`src/rtl/memory_access.sv`:
```
// Memory-access pipeline stage: issues loads/stores on a req/ack data bus with
// big-endian byte-lane steering, and passes non-memory results to writeback.
module memory_access (
    input  logic        clk,
    input  logic        rst,
    input  logic        i_exec_stall,
    input  logic        i_fetch_stall,
    output logic        o_mem_stall,
    input  logic [5:0]  i_op,
    input  logic [4:0]  i_dst_gpr,
    input  logic [31:0] i_result,
    input  logic [31:0] i_mem_data,
    output logic [31:0] o_dbus_addr,
    output logic        o_dbus_rd,
    output logic        o_dbus_wr,
    output logic [3:0]  o_dbus_ben,
    output logic [31:0] o_dbus_wdata,
    input  logic [31:0] i_dbus_rdata,
    input  logic        i_dbus_ack,
    output logic [4:0]  o_rd_no,
    output logic [31:0] o_rd_val,
    output logic        o_rd_wr,
    output logic        o_addr_err,
    output logic [31:0] o_err_addr
);

    localparam logic [5:0] OP_LB  = 6'h20;
    localparam logic [5:0] OP_LH  = 6'h21;
    localparam logic [5:0] OP_LW  = 6'h23;
    localparam logic [5:0] OP_LBU = 6'h24;
    localparam logic [5:0] OP_LHU = 6'h25;
    localparam logic [5:0] OP_SB  = 6'h28;
    localparam logic [5:0] OP_SH  = 6'h29;
    localparam logic [5:0] OP_SW  = 6'h2B;

    typedef enum logic {IDLE, BUSY} state_t;

    state_t      state_q;
    logic [5:0]  memOp_q;
    logic [4:0]  dstGpr_q;
    logic [1:0]  byteOff_q;

    logic        coreStall;
    logic        isLoad, isStore, misaligned;
    logic [3:0]  ben_d;
    logic [31:0] wdata_d;
    logic [31:0] loadVal_d;
    logic [31:0] laneShifted;
    logic [7:0]  byteVal;
    logic [15:0] halfVal;

    assign coreStall   = o_mem_stall | i_exec_stall | i_fetch_stall;
    assign o_mem_stall = (state_q == BUSY);

    // Decode the incoming op: lane enables, store replication and alignment check.
    always_comb begin
        isLoad     = 1'b0;
        isStore    = 1'b0;
        misaligned = 1'b0;
        ben_d      = 4'b0000;
        wdata_d    = i_mem_data;
        case (i_op)
            OP_LB, OP_LBU, OP_SB: begin
                ben_d   = 4'b1000 >> i_result[1:0];
                wdata_d = {4{i_mem_data[7:0]}};
            end
            OP_LH, OP_LHU, OP_SH: begin
                ben_d      = i_result[1] ? 4'b0011 : 4'b1100;
                wdata_d    = {2{i_mem_data[15:0]}};
                misaligned = i_result[0];
            end
            OP_LW, OP_SW: begin
                ben_d      = 4'b1111;
                misaligned = |i_result[1:0];
            end
            default: ;
        endcase
        isLoad  = (i_op == OP_LB) || (i_op == OP_LH) || (i_op == OP_LW) ||
                  (i_op == OP_LBU) || (i_op == OP_LHU);
        isStore = (i_op == OP_SB) || (i_op == OP_SH) || (i_op == OP_SW);
    end

    // Byte k of a big-endian word sits 8*(3-k) bits above bit 0.
    always_comb begin
        laneShifted = i_dbus_rdata >> {~byteOff_q, 3'b000};
        byteVal     = laneShifted[7:0];
        halfVal     = byteOff_q[1] ? i_dbus_rdata[15:0] : i_dbus_rdata[31:16];
        case (memOp_q)
            OP_LB:   loadVal_d = {{24{byteVal[7]}}, byteVal};
            OP_LBU:  loadVal_d = {24'h0, byteVal};
            OP_LH:   loadVal_d = {{16{halfVal[15]}}, halfVal};
            OP_LHU:  loadVal_d = {16'h0, halfVal};
            default: loadVal_d = i_dbus_rdata;
        endcase
    end

    always_ff @(posedge clk or posedge rst) begin
        if (rst) begin
            state_q      <= IDLE;
            memOp_q      <= 6'h0;
            dstGpr_q     <= 5'h0;
            byteOff_q    <= 2'h0;
            o_dbus_addr  <= 32'h0;
            o_dbus_rd    <= 1'b0;
            o_dbus_wr    <= 1'b0;
            o_dbus_ben   <= 4'h0;
            o_dbus_wdata <= 32'h0;
            o_rd_no      <= 5'h0;
            o_rd_val     <= 32'h0;
            o_rd_wr      <= 1'b0;
            o_addr_err   <= 1'b0;
            o_err_addr   <= 32'h0;
        end else begin
            o_rd_wr    <= 1'b0;
            o_addr_err <= 1'b0;
            case (state_q)
                IDLE: begin
                    if (!coreStall) begin
                        if ((isLoad || isStore) && misaligned) begin
                            o_addr_err <= 1'b1;
                            o_err_addr <= i_result;
                        end else if (isLoad || isStore) begin
                            o_dbus_addr <= {i_result[31:2], 2'b00};
                            o_dbus_rd   <= isLoad;
                            o_dbus_wr   <= isStore;
                            o_dbus_ben  <= ben_d;
                            if (isStore)
                                o_dbus_wdata <= wdata_d;
                            memOp_q   <= i_op;
                            dstGpr_q  <= i_dst_gpr;
                            byteOff_q <= i_result[1:0];
                            state_q   <= BUSY;
                        end else begin
                            o_rd_no  <= i_dst_gpr;
                            o_rd_val <= i_result;
                            o_rd_wr  <= (i_dst_gpr != 5'h0);
                        end
                    end
                end
                BUSY: begin
                    if (i_dbus_ack) begin
                        o_dbus_rd  <= 1'b0;
                        o_dbus_wr  <= 1'b0;
                        o_dbus_ben <= 4'h0;
                        state_q    <= IDLE;
                        if (o_dbus_rd) begin
                            o_rd_no  <= dstGpr_q;
                            o_rd_val <= loadVal_d;
                            o_rd_wr  <= (dstGpr_q != 5'h0);
                        end
                    end
                end
                default: state_q <= IDLE;
            endcase
        end
    end

endmodule

```
`config.mk`:
```
export PLATFORM = asap7
export DESIGN_NAME = memory_access
export DESIGN_NICKNAME = d
export VERILOG_FILES = /design/src/rtl/memory_access.sv
export SDC_FILE = /design/constraint.sdc
export NUM_CORES = 1
export LEC_CHECK = 0
export BUFFER_PORTS_ARGS = -buffer_cell BUFx2_ASAP7_75t_R
export CAP_MARGIN = 15
export CORE_MARGIN = 1
export CORE_UTILIZATION = 32
export CORNER = BC
export DETAILED_ROUTE_END_ITERATION = 7
export HOLD_SLACK_MARGIN = 10.0
export PLACE_DENSITY_LB_ADDON = 0.08
export RECOVER_POWER = 25
export SKIP_LAST_GASP = 1
export SYNTH_ARGS = -nofsm -noshare
export SYNTH_HDL_FRONTEND = slang
export SYNTH_SLANG_ARGS = --single-unit
```
`constraint.sdc`:
```
# times in ps, capacitances in fF
create_clock -name clk -period 510 [get_ports clk]
set_input_delay 0 -clock clk [delete_from_list [all_inputs] [get_ports clk]]
set_output_delay 0 -clock clk [all_outputs]
set_load 5 [all_outputs]
```
# --- After elaboration in Yosys (flattened, before gate mapping) ---
# Index checks and enable logic that the tools add are counted.
classes:
  n_eq_ne: 18
  shifts: 2
  muxes: 46
  n_bitwise: 6
  n_reduce_logical: 19
ops:
  columns: ["cell", "n"]
  rows:
  - ["two-way mux 32 bit", 5]
  - ["case mux 32 bit (2 select lines)", 2]
  - ["case mux 32 bit (4 select lines)", 1]
  - ["equality test 6 bit, second input constant", 12]
  - [">> shifter 32 x 5 -> 8 bit", 1]
  - ["two-way mux 5 bit", 5]
  - ["two-way mux 4 bit", 5]
  - ["two-way mux 1 bit", 19]
  - ["two-way mux 16 bit", 1]
  - ["inequality test 2 bit, second input constant", 6]
  - ["case mux 4 bit (3 select lines)", 1]
  - ["case mux 1 bit (2 select lines)", 5]
  - ["case mux 5 bit (2 select lines)", 1]
  - ["AND reduction 5 bit", 2]
  - ["nonzero test 5 bit", 2]
  - ["case mux 4 bit (2 select lines)", 1]
  - ["AND reduction 4 bit", 2]
  - ["logical OR 1 bit", 7]
  - ["OR reduction 3 bit", 2]
  - ["OR reduction 2 bit", 2]
  - [">> shifter 4 x 2 -> 4 bit, first input constant", 1]
  - ["inverter 1 bit", 3]
  - ["AND reduction 3 bit", 1]
  - ["inverter 2 bit", 1]
  - ["other kinds (2)", 3]
totals:
  ff_bits: 153
  inputBits: 112
  out_inout_bits: 142
  wordCells: 105

# --- Logic depth before layout (Yosys ltp) ---
# Gate-level depths: netlist of run 1.
depth:
  ltp_word: 10
  ltp_mapped: 8
  ltp_nobuf: 5

# --- Least setup slack after synthesis of run 1 ---
# No wires, ideal clock.
synth_timing:
  kind: "register -> register"
  from: "register state_q (netlist: o_mem_stall)"
  to: "register o_rd_val[31]"
  setup_ps: 15.5
  arrival_time_ps: 180.6
  required_time_ps: 494.5
  path_slack_ps: 313.9
  path_stages_with_launch: 7
  path_buffers: 2
  synth_period_minus_slack_ps: 196.1
  cell_sequence: "DFFASRHQNx1 > INVx1 > BUFx2 > AND2x2 > OA211x2 > BUFx2 > AOI221x1"
synth_via:
  elab_chain_len: 4
  elab_cells_between_ends: 10
  classes_between: "5 x eq/ne; 1 x mux; 3 x bitwise; 1 x reduce/logical"
synth_rtl:
  columns: ["item", "line", "source"]
  rows:
  - ["start: declaration", "38", "state_t state_q;"]
  - ["start signal: assignment", "99", "state_q <= IDLE;"]
  - ["start signal: assignment", "132", "state_q <= BUSY;"]
  - ["start signal: assignment", "145", "state_q <= IDLE;"]
  - ["bitwise OR 1 bit (2 in series)", "52", "assign coreStall = o_mem_stall | i_exec_stall | i_fetch_stall;"]
  - ["inequality test 2 bit (no line)", null, null]
  - ["AND reduction 5 bit (no line)", null, null]
  - ["end signal: assignment", "135", "o_rd_val <= i_result;"]
  - ["end signal: assignment", "148", "o_rd_val <= loadVal_d;"]
  - ["end: declaration", "21", "output logic [31:0] o_rd_val,"]
# Parallel ways exist; a longest one is shown, timed or not.
# A chain may end at the register's enable or synchronous reset.

# --- Worst setup path in the final report of run 1 ---
layout_timing:
  from: "register state_q (netlist: o_mem_stall)"
  to: "register o_dbus_wdata[21]"
layout_via:
  elab_chain_len: 4
  elab_cells_between_ends: 5
  classes_between: "4 x bitwise; 1 x reduce/logical"
layout_rtl:
  columns: ["item", "line", "source"]
  rows:
  - ["bitwise OR 1 bit (2 in series)", "52", null]
  - ["inverter 1 bit (no line)", null, null]
  - ["AND reduction 5 bit (no line) (*)", null, null]
  - ["end signal: assignment", "128", "o_dbus_wdata <= wdata_d;"]
  - ["end: declaration", "17", "output logic [31:0] o_dbus_wdata,"]
# Every way passes the cells marked *; elsewhere a longest branch is shown, timed or not.

==> summary.md, run 1 <==
| Metric | Value |
|---|---|
| Relative slew slack | a little under a fifth |
| Yosys warning count | 1 |
| I/O pin cnt | 254 |
| Post-CTS Setup Inserts | 0 |
| Max IR drop VDD | ~0.0027 V |
| Synthesis-to-layout area growth | 54.83% |
| Place WS | 172.6 ps |
| Number of max-cap violations | 0 |
| Clk_skew | 4.477 ps |
| Final setup margin | 136.0 ps |
| Resized Gates After CTS | 0 |
| Core area | a little under 400 um^2 |
| WL/cell | between 2 and 2.5 um |
| Actual slew at the worst max-slew pin | between 200 and 300 ps |
| Grt M3 use | 19.55% |
| Period utilisation layout | between 70% and 80% |
| Critical-path top delay cell | NOR3x1 |
| Clock buffer depth | 2 |
| Finished Core Util | ~50% |
| Pwr dens | approximately 9000 mW/mm^2 |
| Library cells used by synthesis | 37 |
| GRT overflow | 0 |
| Syn Inst Count | 951 |
| Diodes inserted | 0 |
| Max-slew violation count | 0 |
| DIE HEIGHT | roughly 22 um |
| Synth Area per Inst | approximately 0.13 um^2 |
| CTS clk-pin slew, worst paths | between 10 and 15 ps |
| P_leak | around 100 nW |
| Fin. Hold Viols | 0 |
| Total Power | between 1.5 and 2 mW |
| CTS Buf Count | 17 |
| Clock sinks | around 150 |
| Setup Viol. Count Final | 0 |
| Count of input and output buffers | approximately 250 |
| H-Tree Depth | 4 |
| Largest net degree at the start of global routing | a little over 70 |
| GR peak layer | M2 |
| Die W | ~22 um |
| DP HPWL | between 2000 and 3000 um |
| Gpl congestion | roughly 0.57 |
| Vias in the first global route | 11,050 |
| TNS Setup | 0 ps |
| WP data arrival | ~430 ps |
| CP max FO | 61 |
| Sequential area share after synthesis | a little under half |
| Non-Filler Instances | between 2,000 and 2,500 |
| Crit. End Element | register |
| Post-Syn Area | 125.5 um^2 |
| CTS Hold Bufs | about 300 |
| Synth top area share | around 46% |
| # rows | 73 |
| GRT Total Usage | 10.50% |
| Clk root buf | BUFx4 |
| Vias per inst | around 6.4 |
| Placed Cells | ~1,400 |
| Startpoint Class | register |
| CP max stage delay | around 100 ps |
| Fillers | around 2,300 |
| Die area | approximately 480 um^2 |
| WS Path Type | reg2reg |
| CTS tree | done |
| FF-to-FF Start | o_mem_stall |
| Worst min path class | in2reg |
| Seq cells post-synth | between 150 and 200 |
| Skew-Pair Late Insertion Delay | 64 ps |
| Top post-synthesis cells by area | DFFASRHQNx1, OA21x2, AO21x1, INVx1, NAND2x1 |
| M2 Use GR | about 26% |
| Fin crit period | about 370 ps |
| Initial DRT Pass Iterations | 4 |
| Worst Hold Launch | i_exec_stall |
| Routed WL | between 4000 and 5000 um |
| Crit path launch | o_mem_stall |
| Antenna violation net count after detailed routing | 0 |
| Share of post-route cells with drive strength above 1 | 54.63% |
| Post-synth ARST share | 100.0% |
| Status | finished clean |
| Fmax | approximately 2700 MHz |
| Ys flop type | DFFASRHQNx1 |
| DRC viols | 0 |
| Total Nets Final | between 1,500 and 2,000 |
| Cell chain of the critical path | INVx1, BUFx3, OR3x1, BUFx3, NOR3x1, AND4x1, BUFx2, AOI21x1, BUFx2 |
| Worst EP required | 570 ps |
| Worst path bufs/invs | 5 |
| Vias | between 10,000 and 15,000 |
| Largest area contributor in the netlist | DFFASRHQNx1 |
| RSZ-0062 raised after global routing | false |
| Top delay family on crit path | simple AND/OR/NAND/NOR gates |
| Grt M4 use | around 3.1% |
| Drt first-iter violations | about 190 |
| Initial Utilization | roughly a third |
| First-pass GRT wire length | between 6000 and 7000 um |
## cell type report
| cell class | count | area (um^2) | area share [%] |
|---|---|---|---|
| clock inverter | 8 | 0.9331 | 0.4800 |
| inverter | 202 | 8.865 | 4.560 |
| sequential | 153 | 58.00 | 29.84 |
| multi-input combinational | 523 | 53.25 | 27.39 |
| tie | 155 | 6.780 | 3.488 |
| clock buffer | 23 | 4.287 | 2.205 |
| tap | 146 | 4.257 | 2.190 |
| timing repair buffer | 794 | 58.01 | 29.85 |
## where the power goes
| group | total, mW | internal [mW] | leakage, nW | switching [mW] |
|---|---|---|---|---|
| Sequential | 0.575 | 0.514 | 17.7 | 0.0611 |
| Combinational | 0.745 | 0.354 | 77.9 | 0.391 |
| Clock | 0.432 | 0.242 | 4.57 | 0.190 |
| Total | 1.75 | 1.11 | 100 | 0.642 |
## flip-flops by register name (all words and copies together), names as in the netlist
register / count
byteOff_q: 2
dstGpr_q: 5
memOp_q: 6
o_addr_err: 1
o_dbus_addr: 30
o_dbus_ben: 4
o_dbus_rd: 1
o_dbus_wdata: 32
o_dbus_wr: 1
o_err_addr: 32
o_mem_stall: 1
o_rd_no: 5
o_rd_val: 32
o_rd_wr: 1
## through the flow
| stage | cell area [um^2] | hold slack (ps) |
|---|---|---|
| after floorplan | 132.2 | -5.638 |
| after global placement | 150.4 | 13.42 |
| after detailed placement | 150.4 | 13.63 |
| after CTS | 177.4 | -33.32 |
| after global routing | 194.4 | 10.42 |
| final | 194.4 | 12.41 |
## worst register-to-register path, delay by kind of cell, from the launching register on
family,cells,stage delay (ps)
AND/OR/NAND/NOR,3,196
AO/OA/AOI/OAI,1,6
buffers and inverters,5,125
flip-flops,1,43
## routing by layer
layer | wire (um) | vias up
M4 | 397 | 179
M2 | 1774 | 7128
M7 | 0 | -
M5 | 170 | 0
M1 | - | 4804
M3 | 2026 | 799
M6 | 0 | 0
## worst paths after layout
kind | end | cells after the start | slack [ps]
max | o_dbus_wdata[21] | 9 | 136
min | memOp_q[5] | 4 | 12
max reg2reg | o_dbus_wdata[21] | 9 | 136
min reg2reg | o_rd_val[16] | 1 | 39
max in group asynchronous | o_dbus_wdata[26] | 8 | 301
min in group asynchronous | dstGpr_q[0] | 7 | 64
## cell families (layout without fill, tap and decap cells)
logic type / count (synthesis) / count (layout) / synth area share (%)
simple gates: 188 / 188 / 13.85
compound gates: 335 / 335 / 28.56
buf+inv: 273 / 1027 / 11.32
flops: 153 / 153 / 46.20
other cells: 2 / 155 / 0.06968
## cell usage after synthesis (19+ instances only)
cell type	instances
OAI21x1	25
NAND2x1	52
AO32x1	21
INVx1	200
BUFx2	61
OR3x1	51
OR4x1	20
DFFASRHQNx1	153
AND3x1	19
OA21x2	127
OA211x2	24
AO21x1	101
AND2x2	23
## layout by cell type (no fill, tap or decap), types with 7 or more instances in the layout
master / Yosys / final
BUFx2: 61 / 788
INVx1: 200 / 200
DFFASRHQNx1: 153 / 153
TIEHIx1: 1 / 153
OA21x2: 127 / 127
AO21x1: 101 / 101
NAND2x1: 52 / 52
OR3x1: 51 / 51
OAI21x1: 25 / 25
OA211x2: 24 / 24
AND2x2: 23 / 23
AO32x1: 21 / 21
OR4x1: 20 / 20
AND3x1: 19 / 19
BUFx10: 0 / 16
AOI21x1: 11 / 11
AND4x1: 10 / 10
AOI221x1: 9 / 9
BUFx3: 9 / 9
OA22x2: 7 / 7
Note: power is estimated with default switching activity, not from simulation.
==> run 2: changes to the inputs <==
Clock period 510 ps to 300 ps, I/O delays scaled along.
==> summary.md, run 2 (same netlist as run 1, synthesis figures left out) <==
| Metric | Value |
|---|---|
| Top delay family on crit path | buffers and inverters |
| RSZ-0062 raised after global routing | false |
| CTS Buf Count | 17 |
| Cell count along the critical path | 8 |
| Count of input and output buffers | approximately 250 |
| CTS tree | done |
| Diodes inserted | 0 |
| Comb power frac | about 43% |
| Final setup margin | about 16 ps |
| P_leak | between 100 and 150 nW |
| Die area | around 480 um^2 |
| Fin crit period | about 280 ps |
| DIE HEIGHT | approximately 22 um |
| Vias | between 10,000 and 15,000 |
| Multi-input logic area | 53.25 um^2 |
| # rows | 73 |
| Crit. End Element | register |
| DR WL M3 | around 2000 um |
| WS Path Type | reg2reg |
| Pint | about 1.9 mW |
| Core area | roughly 390 um^2 |
| Gpl congestion | roughly 0.57 |
| Critical-path top delay cell | DFFASRHQNx1 |
| TNS Setup | 0 ps |
| Largest net degree at the start of global routing | 69 |
| GRT overflow | 0 |
| Vias per inst | approximately 6.4 |
| Relative slew slack | -4.757% |
| CTS clk-pin slew, worst paths | between 10 and 15 ps |
| Number of max-cap violations | 1 |
| H-Tree Depth | 4 |
| Commonest cells after routing, fill and taps aside | BUFx2, INVx1, DFFASRHQNx1, TIEHIx1, OA21x2 |
| Commonest non-fill, non-tap cell in the layout | BUFx2 |
| DP HPWL | roughly 3000 um |
| Place WS | approximately 38 ps |
| DRC viols | 0 |
| Worst Hold Launch | i_op[0] |
| Skew-Pair Late Insertion Delay | approximately 64 ps |
| I/O pin cnt | about 250 |
| CP max stage delay | 67 ps |
| WP data arrival | approximately 330 ps |
| Drt first-iter violations | 292 |
| Reg power frac | a little under a third |
| Initial DRT Pass Iterations | 4 |
| Max-slew violation count | 44 |
| WL/cell | 2.144 um |
| Share of post-route cells with drive strength above 1 | approximately 55% |
| GRT Total Usage | between 10% and 20% |
| Max IR drop VDD | 0.005179 V |
| Wl on M2 | between 1500 and 2000 um |
| DR WL M4 | 382 um |
| Status | finished with violations |
| Antenna violation net count after detailed routing | 0 |
| Switching Fraction | a little over a third |
| Clock sinks | between 150 and 200 |
| Reg2Reg Depth | 8 |
| Clk_skew | between 3 and 4 ps |
| Total Power | between 3 and 4 mW |
| Total Nets Final | ~2,000 |
| FF/Latch Area | 58.00 um^2 |
| Startpoint Class | register |
| Setup Viol. Count Final | 0 |
| Reg2Reg Setup Slack | ~16 ps |
| Fillers | roughly 2,400 |
| Die W | ~22 um |
| Worst Hold Path EP | o_dbus_addr[3] |
| Vias in the first global route | between 10,000 and 15,000 |
| Top flop regs | o_dbus_wdata x32, o_err_addr x32, o_rd_val x32 |
| CTS Hold Bufs | approximately 300 |
| Pwr dens | 15,360 mW/mm^2 |
| Worst EP required | 349 ps |
| Post-CTS Setup Inserts | 0 |
| Clock share of power | 25.2% |
| Worst path bufs/invs | 5 |
| Fmax | between 3000 and 4000 MHz |
| Failing checks | max-capacitance violations, max-slew violations |
| Worst r2r dst | o_dbus_ben[1] |
| Actual slew at the worst max-slew pin | between 300 and 400 ps |
| FF-to-FF Start | o_mem_stall |
| Initial Utilization | about 32% |
| Finished Core Util | 50.46% |
| Clock buffer depth | 2 |
| Cell chain of the critical path | INVx1, BUFx3, NOR3x1, BUFx2, BUFx3, NAND2x1, AO32x1, BUFx2 |
| Fin. Hold Viols | 0 |
| CP max FO | 38 |
| Clk root buf | BUFx4 |
| Period utilisation layout | ~95% |
| Resized Gates After CTS | 0 |
| First-pass GRT wire length | 6203 um |
| Worst Hold Depth | 6 |
| Psw | about 1.1 mW |
| Routed WL | around 4400 um |
| Synthesis-to-layout area growth | 56.58% |
| Worst min path class | in2reg |
[run 2: changes by cell type in the layout (fill, tap and decap cells not counted), moves of 2 or more]
| cell | delta |
|---|---|
| BUFx6f | +3 |
| BUFx2 | +11 |
| INVx5 | +2 |
| BUFx3 | +9 |
| INVx4 | -3 |
| INVx3 | +2 |
[run 2: layer usage]
metal,share of wire [%],vias to the layer above,global-route usage (%)
M7,0,-,0
M6,0,0,0
M5,3.9,0,3.615
M4,8.8,175,3.039
M3,46,863,18.96
M2,41,7047,26.18
M1,-,4854,-
[run 2: power by group through the flow]
stage	logic [mW]	registers, mW	clock network [mW]
floorplan	0.792	0.966	0
global placement	1.07	0.977	0
detailed placement	1.07	0.977	0
CTS	1.21	0.963	0.771
global route	1.35	0.972	0.795
finish	1.30	0.964	0.760
[run 2: how the worst max path moves through the flow]
stage,startpoint,to
after floorplan,rst,byteOff_q[0]
after detailed placement,o_mem_stall,o_dbus_addr[11]
after global routing,o_mem_stall,o_dbus_ben[3]
after CTS,o_mem_stall,o_err_addr[13]
after global placement,o_mem_stall,o_dbus_ben[3]
final,o_mem_stall,o_dbus_ben[1]
[run 2: through the flow]
stage	hold WS (ps)	instance area (um^2)	std cells
2_1_floorplan	-5.638	132.2	1104
3_3_place_gp	15.09	151.9	1454
3_5_place_dp	15.30	151.9	1454
4_1_cts	-33.59	179.1	1786
5_1_grt	10.25	196.6	2029
6_report	12.52	196.6	2029
[run 2: worst reg2reg max path: cells and delay by family (launching register included)]
| family | cells | stage delay, ps |
|---|---|---|
| buffers and inverters | 5 | 123 |
| and+or+nand+nor | 2 | 57 |
| AOI/OAI and AO/OA | 1 | 23 |
| DFF | 1 | 67 |
[run 2: layout make-up]
type | count | area share (%)
clock buffer | 23 | 2.314
clock inverter | 8 | 0.3560
inverter | 202 | 4.509
multi-input combinational | 523 | 27.09
sequential | 153 | 29.50
tap | 146 | 2.166
tie | 155 | 3.449
timing repair buffer | 819 | 30.62
==> run 3: changes to the inputs <==
Settings changed: CAP_MARGIN 15 to 20.
Clock period 300 ps to 330 ps, I/O delays scaled along.
==> summary.md, run 3 (same netlist as run 1, synthesis figures left out) <==
| Metric | Value |
|---|---|
| Core area | a little under 400 um^2 |
| Relative slew slack | about 30% |
| Synthesis-to-layout area growth | 56.70% |
| Antenna violation net count after detailed routing | 0 |
| Diodes inserted | 0 |
| Final setup margin | around 43 ps |
| Fillers | roughly 2,300 |
| Period utilisation layout | slightly below 90% |
| Number of max-cap violations | 0 |
| Fin area | approximately 200 um^2 |
| Fin. Hold Viols | 0 |
| TNS Setup | 0 ps |
| Initial DRT Pass Iterations | 4 |
| Critical-path top delay cell | DFFASRHQNx1 |
| WS Path Type | reg2reg |
| Total Nets Final | 1,984 |
| DP HPWL | just under 3000 um |
| First-pass GRT wire length | around 6200 um |
| DR WL M4 | roughly 430 um |
| Actual slew at the worst max-slew pin | 224.4 ps |
| Crit path top cell by count | AND3x1 |
| Setup Viol. Count Final | 0 |
| Commonest cells after routing, fill and taps aside | BUFx2, INVx1, DFFASRHQNx1, TIEHIx1, OA21x2 |
| Gpl congestion | slightly below 0.6 |
| Skew-Pair Late Insertion Delay | approximately 65 ps |
| RSZ-0062 raised after global routing | false |
| Initial Utilization | roughly a third |
| WP data arrival | 337 ps |
| Max layer used | M5 |
| Max-slew violation count | 0 |
| P_leak | ~100 nW |
| Final hold slack | 14.39 ps |
| Resized Gates After CTS | 0 |
| Placed cell areas | 151.4 um^2 |
| Routed WL | ~4400 um |
| Vias in the first global route | 10,820 |
| Die area | between 400 and 500 um^2 |
| Clk_skew | 4.528 ps |
| CTS Hold Bufs | around 300 |
| Worst min path class | in2reg |
| GRT overflow | 0 |
| Crit. End Element | register |
| Worst EP required | ~380 ps |
| Largest net degree at the start of global routing | 51 |
| Clk root buf | BUFx4 |
| # rows | 73 |
| Total Power | about 2.7 mW |
| Top flop regs | o_dbus_wdata x32, o_err_addr x32, o_rd_val x32 |
| CTS Buf Count | 17 |
| Wl on M2 | roughly 1800 um |
| I/O pin cnt | 254 |
| Count of input and output buffers | around 250 |
| Drt first-iter violations | 313 |
| Pwr dens | between 10,000 and 15,000 mW/mm^2 |
| Post-CTS Setup Inserts | 0 |
| Startpoint Class | register |
| H-Tree Depth | 4 |
| Vias | between 10,000 and 15,000 |
| Clock buffer depth | 2 |
| Cell chain of the critical path | BUFx3, OR2x2, AND3x1, AOI22x1, BUFx6f, AND3x1, AOI221x1, BUFx2 |
| DIE HEIGHT | approximately 22 um |
| Fmax | between 3000 and 4000 MHz |
| Die W | approximately 22 um |
| CTS clk-pin slew, worst paths | around 13 ps |
| DRC viols | 0 |
| CP max stage delay | approximately 56 ps |
| GRT Total Usage | 10.54% |
| Status | finished clean |
| CTS tree | done |
| Share of post-route cells with drive strength above 1 | between 50% and 60% |
| Max IR drop VDD | ~0.0048 V |
| WL/cell | roughly 2.2 um |
| Place WS | 61.19 ps |
| CP max FO | 24 |
| Commonest non-fill, non-tap cell in the layout | BUFx2 |
| Fin crit period | ~290 ps |
| Clock sinks | around 150 |
| DR WL M3 | between 2000 and 2500 um |
| Vias per inst | roughly 6.5 |
[run 3: cell count changes in the layout (fill, tap and decap cells not counted), sizes merged]
| cell | change |
|---|---|
| INV | +2 |
| CKINVDC | +1 |
| BUF | -1 |
[run 3: worst max-delay path, delay by kind of cell, from the launching register on]
family | cells | cell delay, ps
buffers and inverters | 3 | 79
and+or+nand+nor | 3 | 79
DFF | 1 | 56
AOI/OAI and AO/OA | 2 | 39
[run 3: area by class of cell]
class / count / area (um^2) / area share [%]
repair buffers: 820 / 60.19 / 30.59
flip-flops and latches: 153 / 58.00 / 29.48
multi-input cells: 523 / 53.25 / 27.07
inverters: 202 / 8.865 / 4.506
tie cells: 155 / 6.780 / 3.446
well taps: 146 / 4.257 / 2.164
clock buffers: 21 / 4.184 / 2.127
clock inverters: 11 / 1.210 / 0.6151
[run 3: final timing paths]
check	start	endpoint	cells after the start	slack [ps]
min in group asynchronous	rst	dstGpr_q[3]	8	54
max in group asynchronous	rst	o_dbus_wdata[23]	8	206
max	o_mem_stall	o_rd_val[10]	8	43
min reg2reg	o_rd_val[18]	o_rd_val[18]	1	39
min	i_op[1]	memOp_q[1]	6	14
max reg2reg	o_mem_stall	o_rd_val[10]	8	43
[run 3: power by group]
group	leakage, nW	internal (mW)	switching (mW)	total (mW)
logic	80.1	0.551	0.618	1.17
clock network	4.73	0.375	0.308	0.683
registers	17.7	0.794	0.0877	0.881
[run 3: metrics by stage]
step / utilization [%] / std cells
finish: 50.50 / 2031
global route: 50.50 / 2031
CTS: 45.85 / 1780
detailed placement: 38.87 / 1449
global placement: 38.87 / 1449
floorplan: - / 1104
[run 3: routing by layer]
metal,GRT usage [%],vias up
M1,-,4857
M2,26.08,7230
M3,18.85,873
M4,3.656,183
M5,3.556,0
M6,0,0
M7,0,-
